<file path="src/rtl/pipe_pkg.sv">
// pipe_pkg: shared default widths and control-bundle bit positions for pipeline stage registers
package pipe_pkg;
  localparam int CTRL_W_DEF = 3;
  localparam int DATA_W_DEF = 32;
  localparam int CNT_W_DEF = 16;
  localparam int REG_WRITE = 0;
  localparam int MEM_WRITE = 1;
  localparam int MEM_TO_REG = 2;
endpackage

</file>
<file path="src/rtl/pipe_entry.sv">
// pipe_entry: one valid+ctrl+data holding register with load enable and valid clear
module pipe_entry
  import pipe_pkg::*;
#(
  parameter int CTRL_W = CTRL_W_DEF,
  parameter int DATA_W = DATA_W_DEF
) (
  input  logic              clk,
  input  logic              reset,
  input  logic              load,
  input  logic              clear,
  input  logic [CTRL_W-1:0] in_ctrl,
  input  logic [DATA_W-1:0] in_data,
  output logic              valid,
  output logic [CTRL_W-1:0] ctrl,
  output logic [DATA_W-1:0] data
);
  logic              valid_q = 1'b0;
  logic [CTRL_W-1:0] ctrl_q = '0;
  logic [DATA_W-1:0] data_q = '0;
  // clear beats load so a kill never lets a new entry slip in; payload holds unless loaded
  always_ff @(posedge clk) begin
    if (!reset) begin
      valid_q <= 1'b0;
      ctrl_q  <= '0;
      data_q  <= '0;
    end else if (clear) begin
      valid_q <= 1'b0;
    end else if (load) begin
      valid_q <= 1'b1;
      ctrl_q  <= in_ctrl;
      data_q  <= in_data;
    end
  end
  assign valid = valid_q;
  assign ctrl  = ctrl_q;
  assign data  = data_q;
endmodule

</file>
<file path="src/rtl/pipe_stage_reg.sv">
// pipe_stage_reg: two-entry skid-buffered pipeline register with flush and saturating stall counter
module pipe_stage_reg
  import pipe_pkg::*;
#(
  parameter int CTRL_W = CTRL_W_DEF,
  parameter int DATA_W = DATA_W_DEF,
  parameter int CNT_W  = CNT_W_DEF
) (
  input  logic              clk,
  input  logic              reset,
  input  logic              in_valid,
  output logic              in_ready,
  input  logic [CTRL_W-1:0] in_ctrl,
  input  logic [DATA_W-1:0] in_data,
  output logic              out_valid,
  input  logic              out_ready,
  output logic [CTRL_W-1:0] out_ctrl,
  output logic [DATA_W-1:0] out_data,
  input  logic              flush,
  output logic [CNT_W-1:0]  stall_count
);
  logic              main_valid, skid_valid;
  logic [CTRL_W-1:0] main_ctrl, skid_ctrl, main_src_ctrl;
  logic [DATA_W-1:0] main_data, skid_data, main_src_data;
  logic              accept, consume;
  logic              main_load, main_clear, skid_load, skid_clear;
  logic [CNT_W-1:0]  cnt = '0;
  // transfer decisions; in_ready comes only from skid state so out_ready never reaches it
  always_comb begin
    in_ready      = !skid_valid;
    accept        = in_valid && !skid_valid && !flush;
    consume       = main_valid && out_ready;
    main_load     = (consume && skid_valid) || (accept && (!main_valid || consume));
    main_clear    = flush || (consume && !skid_valid && !accept);
    skid_load     = accept && main_valid && !consume;
    skid_clear    = flush || (consume && skid_valid);
    main_src_ctrl = skid_valid ? skid_ctrl : in_ctrl;
    main_src_data = skid_valid ? skid_data : in_data;
  end
  pipe_entry #(.CTRL_W(CTRL_W), .DATA_W(DATA_W)) u_main (
    .clk(clk), .reset(reset), .load(main_load), .clear(main_clear),
    .in_ctrl(main_src_ctrl), .in_data(main_src_data),
    .valid(main_valid), .ctrl(main_ctrl), .data(main_data)
  );
  pipe_entry #(.CTRL_W(CTRL_W), .DATA_W(DATA_W)) u_skid (
    .clk(clk), .reset(reset), .load(skid_load), .clear(skid_clear),
    .in_ctrl(in_ctrl), .in_data(in_data),
    .valid(skid_valid), .ctrl(skid_ctrl), .data(skid_data)
  );
  // count backpressured cycles, sticking at all-ones; flush leaves it alone
  always_ff @(posedge clk) begin
    if (!reset) cnt <= '0;
    else if (main_valid && !out_ready && cnt != '1) cnt <= cnt + CNT_W'(1);
  end
  assign out_valid   = main_valid;
  assign out_ctrl    = main_valid ? main_ctrl : '0;
  assign out_data    = main_data;
  assign stall_count = cnt;
endmodule

</file>
<file path="config.mk">
export PLATFORM = ihp-sg13g2
export DESIGN_NAME = pipe_stage_reg
export DESIGN_NICKNAME = d
export VERILOG_FILES = /design/src/rtl/pipe_pkg.sv /design/src/rtl/pipe_entry.sv /design/src/rtl/pipe_stage_reg.sv
export SDC_FILE = /design/constraint.sdc
export NUM_CORES = 1
export LEC_CHECK = 0
export BUFFER_PORTS_ARGS = -buffer_cell sg13g2_buf_2
export CAP_MARGIN = 20
export CORE_MARGIN = 20
export CORE_UTILIZATION = 56
export DETAILED_ROUTE_END_ITERATION = 10
export PLACE_DENSITY = 0.82
export REMOVE_ABC_BUFFERS = 1
export SYNTH_ARGS = -nofsm -noshare
export SYNTH_HDL_FRONTEND = slang
export SYNTH_SLANG_ARGS = --single-unit
</file>
<file path="constraint.sdc">
create_clock -name clk -period 1.4 [get_ports clk]
set_input_delay 0.07 -clock clk [delete_from_list [all_inputs] [get_ports clk]]
set_output_delay 0.07 -clock clk [all_outputs]
set_load 0.02 [all_outputs]
</file>
==> flow_metrics.tcl, run 1 <==
set metrics [dict create \
    peakVddDrop_mv 11.0 \
    start_kind "register" \
    yosys.area.top_type "dfrbpq_1" \
    num_rows 30 \
    critPathMaxStageDelay_ps 300 \
    report.final.hold_viol_count 0 \
    grt_max_degree 17 \
    dieArea_um2 25500 \
    firstDrtPassIters 5 \
    fin_area_um2 10700 \
    cts_tree "done" \
    yosys_warnings 1 \
    metal4_length_um 640 \
    outcome "finished, violations left" \
    ioPinCount 93 \
    yosys-top-cells-area "dfrbpq_1 (54%), mux2_1 (8.8%), a21oi_1 (5.4%)" \
    maxClockFrequency_ghz 0.779 \
    min_period_ps 1280 \
    metal2Wirelength_um 9270 \
    grt_pass1_wl_um 25500 \
    period_share 0.917 \
    drv_fanout 1 \
    cts.clk_slew.worst_paths_ps 30 \
    critical_path_peak_fanout 6 \
    synth_top_area_frac 0.539 \
    coreArea_um2 13500 \
    placed_cell_area_um2 9530 \
    routabilityCongestion 0.546 \
    avgSynthCellArea_um2 17.2 \
    drive_above_1_share 0.165 \
    maxCapViolations 0 \
    clock_skew_ps 3.75 \
    tap_cells 0 \
    max-clock-path-buffers 2 \
    path_common_cell "nand4_1" \
    tightest_slew_ps 338 \
    cts_buffers 17 \
    critical_path.slowest_cell "nand4_1" \
    clk_latency_ps 330 \
    yosysSeqAreaShare 0.539 \
    place_inst 659 \
    slew_violations 0 \
    drc_errors 0 \
    wl_per_cell_um 22.0 \
    place.detailed.hpwl_um 12000 \
    rsz0062_at_grt "no" \
    hold_class "in -> reg" \
    leakage_uw 0.247 \
    syn_area_um2 8010 \
    initial_core_util 0.593 \
    final_common_cell "buf_2" \
    grt_pass1_vias 3979 \
    die_x_um 160 \
    synthCells 466 \
    ctsHtreeMaxLevel 4 \
    cp-end-kind "register" \
    required_ps 1610 \
    routed_wl_um 16000 \
    ys_seq_elements 88 \
    p_per_area_nw_per_um2 513 \
    fillers 557 \
    cts_root_buffer "buf_4" \
    finalNonFillerCells 726 \
    slew_headroom 0.865 \
    wl_metal3_um 6090 \
    final_nets 760 \
    cts_sinks 88 \
    critPathArrivalTime_ps 1500 \
    io_buffers 92 \
    num_antenna_cells 0 \
    synth_cell_type_count 29 \
    layout_common_cells "buf_2 (95), dfrbpq_1 (88), tiehi (88)" \
    antenna_found_initial 0 \
    finalSetupViolCount 0 \
    syn2layout_area_growth_pct 33.2 \
    vias 3949 \
    drt_iter0_markers 227 \
    antenna_left 0 \
    viasPerCell 5.44 \
    violations "max-fanout violations" \
    worstPathCellList "nand4_1, nor4_2, nand4_1, mux2_1" \
    setup.worst_path.class "reg -> reg" \
    grt_remaining_overflow 0 \
    grtUsageTotal 0.0861 \
    total_power_uw 5470 \
    dieHeight_um 160 \
]
## where the power goes
group	switching [uW]	total, uW	internal [uW]
registers	26.8	3520	3490
logic	219	438	219
clock network	635	1510	878
total	881	5470	4590
## metal layers
metal,vias up,share of wire,global-route usage
Metal3,122,0.38,0.116
Metal4,2,0.040,0.00160
Metal2,1757,0.58,0.242
Metal5,-,0.00044,0
Metal1,2068,-,-
## synthesized netlist by cell type
cell type	instances
dfrbpq_1	88
a21oi_1	48
nand2_1	43
nor3_1	42
nor2_1	41
mux2_1	39
nor2b_1	38
nand2b_1	37
buf_1	28
o21ai_1	11
nand4_1	8
and2_1	6
inv_1	6
nand3_1	5
nor4_1	4
buf_2	3
or3_1	3
and3_1	2
buf_4	2
buf_8	2
nor4_2	2
a221oi_1	1
and4_1	1
nand2b_2	1
nand3b_1	1
nor3_2	1
or2_1	1
or3_2	1
tiehi	1
## worst max-delay path, delay by kind of cell (launching register included)
kind	cells	cell delay, ps
and+or+nand+nor	3	770
DFF	1	230
muxes	1	160
## metrics by stage
| step | util | setup slack [ps] | hold WS [ps] | TNS (ps) |
|---|---|---|---|---|
| 2_1_floorplan | - | -1600 | 155 | -97360 |
| 6_report | 0.790 | 117 | 184 | 0 |
| 4_1_cts | 0.786 | 71.7 | 192 | 0 |
| 3_5_place_dp | 0.706 | 70.2 | 255 | 0 |
| 5_1_grt | 0.790 | 6.24 | 182 | 0 |
| 3_3_place_gp | 0.706 | 155 | 246 | 0 |
## cell type report
class,count,area [um^2],share of cell area
multi-input cells,336,3350,0.315
repair buffers,183,1890,0.177
clock inverters,8,43.5,0.00409
flip-flops and latches,88,4310,0.404
inverters,6,32.7,0.00306
clock buffers,17,392,0.0368
tie cells,88,639,0.0599
## kinds of logic after synthesis
kind of cell    count (synthesis)  share of synthesized area
mux                            39                     0.0884
other cells                     1                   0.000907
flops                          88                      0.539
compound gates                 60                     0.0687
simple gates                  237                      0.261
buf+inv                        41                     0.0424
## flip-flops by register name, indices dropped and copies added, names as in the netlist
register      count
u_main.data      32
u_skid.data      32
stall_count      16
u_main.ctrl       3
u_skid.ctrl       3
u_main.valid      1
u_skid.valid      1
## final timing paths
path                                      start         endpoint  slack, ps  depth (start not counted)
worst max-delay path             stall_count[4]  stall_count[12]        120                          4
worst min-delay path                   in_valid   u_skid.ctrl[2]        180                          5
worst max register to register   stall_count[4]  stall_count[12]        120                          4
worst min register to register  u_main.data[29]  u_main.data[29]        310                          2
## timing repair
action	4_1_cts	5_1_grt
setup buffers	0	2
setup endpoints to repair	0	23
resized for setup	0	1
hold endpoints to repair	41	0
hold buffers	40	0
Note: power is estimated with default switching activity, not from simulation.
==> inputs of run 2 (changes only) <==
--- a/config.mk
+++ b/config.mk
@@ -7,10 +7,11 @@
 export LEC_CHECK = 0
 export BUFFER_PORTS_ARGS = -buffer_cell sg13g2_buf_2
 export CAP_MARGIN = 20
+export CORE_ASPECT_RATIO = 0.8
 export CORE_MARGIN = 20
-export CORE_UTILIZATION = 56
+export CORE_UTILIZATION = 50
 export DETAILED_ROUTE_END_ITERATION = 10
-export PLACE_DENSITY = 0.82
+export PLACE_DENSITY = 0.78
 export REMOVE_ABC_BUFFERS = 1
 export SYNTH_ARGS = -nofsm -noshare
 export SYNTH_HDL_FRONTEND = slang
==> constraint.sdc (replaced) <==
create_clock -name clk -period 1.13 [get_ports clk]
set_input_delay 0.0565 -clock clk [delete_from_list [all_inputs] [get_ports clk]]
set_output_delay 0.0565 -clock clk [all_outputs]
set_load 0.02 [all_outputs]
==> flow_metrics.tcl, run 2 (same netlist as run 1, synthesis figures left out) <==
set metrics [dict create \
    cp-end-kind "register" \
    viasPerCell 5.34 \
    drive_above_1_share 0.197 \
    grt_remaining_overflow 0 \
    layout_common_cells "buf_2 (109), tiehi (88), dfrbpq_1 (87)" \
    cts_root_buffer "buf_8" \
    dieArea_um2 27800 \
    drt_iter0_markers 234 \
    grt_busiest_layer "Metal2" \
    grtUsageTotal 0.0820 \
    initial_core_util 0.517 \
    min_period_ps 1100 \
    critical_path_peak_fanout 8 \
    clock_skew_ps 5.58 \
    grt_pass1_wl_um 26500 \
    placed_cell_area_um2 9690 \
    antenna_found_initial 0 \
    ctsHtreeMaxLevel 4 \
    slew_violations 0 \
    use_metal4 0 \
    finalSetupViolCount 0 \
    start_kind "register" \
    path_delay_family "simple AND/OR/NAND/NOR gates" \
    report.final.hold_viol_count 0 \
    final_common_cell "buf_2" \
    leakage_uw 0.339 \
    cts_buffers 17 \
    outcome "finished, violations left" \
    routabilityCongestion 0.514 \
    path_buf_inv 2 \
    io_buffers 92 \
    cts_sinks 88 \
    peakVddDrop_mv 9.55 \
    firstDrtPassIters 4 \
    maxCapViolations 0 \
    cts_tree "done" \
    place.detailed.hpwl_um 12400 \
    critPathArrivalTime_ps 1260 \
    maxClockFrequency_ghz 0.910 \
    worstPathCellList "nand4_1, buf_4, nor4_2, buf_2, nand4_1, o21ai_1" \
    grtUsagemetal2 0.224 \
    num_rows 29 \
    coreArea_um2 15500 \
    clk_latency_ps 290 \
    required_ps 1300 \
    syn2layout_area_growth_pct 40.8 \
    tap_cells 0 \
    period_share 0.972 \
    hold_class "in -> reg" \
    fin_area_um2 11300 \
    ioPinCount 93 \
    routed_wl_um 16800 \
    violations "max-fanout violations" \
    num_antenna_cells 0 \
    final_nets 781 \
    p_per_area_nw_per_um2 715 \
    setup.worst_path.class "reg -> reg" \
    fillers 703 \
    tightest_slew_ps 257 \
    critPathMaxStageDelay_ps 220 \
    antenna_left 0 \
    grt_max_degree 17 \
    slew_headroom 0.898 \
    critical_path.slowest_cell "dfrbpq_1" \
    cts.clk_slew.worst_paths_ps 30 \
    whs_ps 131 \
    drc_errors 0 \
    grt_pass1_vias 4086 \
    dieHeight_um 153 \
    max-clock-path-buffers 2 \
    drv_fanout 1 \
    vias 3992 \
    path_common_cell "nand4_1" \
    die_x_um 181 \
    wl_per_cell_um 22.4 \
    use_metal3 0.118 \
]
==> run 2: cell count changes in the layout (fill, tap and decap cells not counted), sizes merged <==
| cell | previous run | this run |
|---|---|---|
| buf | 160 | 181 |
==> run 2: worst paths after layout <==
check,from,slack (ps),end,cells after the start
worst max-delay path,stall_count[6],30,stall_count[11],6
worst min-delay path,out_ready,130,stall_count[2],5
worst max register to register,stall_count[6],30,stall_count[11],6
worst min register to register,u_skid.data[21],300,u_skid.data[21],2
==> run 2: worst min-delay path, stage by stage <==
cell,delay (ps)
buf_2,70
nor2b_1,60
buf_1,90
a21oi_1,80
nor3_1,40
==> run 2: metal layers <==
metal | routed length [um] | part of all wire | vias to the layer above
Metal1 | - | - | 2122
Metal4 | 468 | 0.028 | 0
Metal2 | 9750 | 0.58 | 1774
Metal3 | 6530 | 0.39 | 96
Metal5 | 0 | 0 | -
==> run 2: area by class of cell <==
class                      count  area (um^2)  area share
clock buffer                  17          749      0.0665
clock inverter                 8         43.5     0.00386
inverter                       6         32.7     0.00290
multi-input combinational    336         3370       0.299
sequential                    88         4310       0.383
tie                           88          639      0.0567
timing repair buffer         204         2120       0.188
==> run 2: power by group <==
group	switching, uW	internal (uW)
clock network	978	2140
logic	280	291
registers	34.3	4340
==> run 2: what timing repair did <==
action / in CTS / in global routing
pin swaps: 1 / 2
endpoints found under the setup margin: 36 / 68
hold buffers: 40 / 0
resized for setup: 5 / 19
gates cloned: 0 / 0
setup buffers: 3 / 2
endpoints found under the hold margin: 38 / 0
==> run 2: through the flow <==
stage	total power, uW	TNS (ps)	setup WS, ps	cells	util
3_5_place_dp	4860	-216	-40.5	677	0.626
6_report	8060	0	31.6	747	0.729
2_1_floorplan	4670	-117810	-1870	518	-
3_3_place_gp	4850	0	85.5	677	0.626
4_1_cts	8080	0	10.8	745	0.722
5_1_grt	8270	-16.4	-10.0	747	0.729
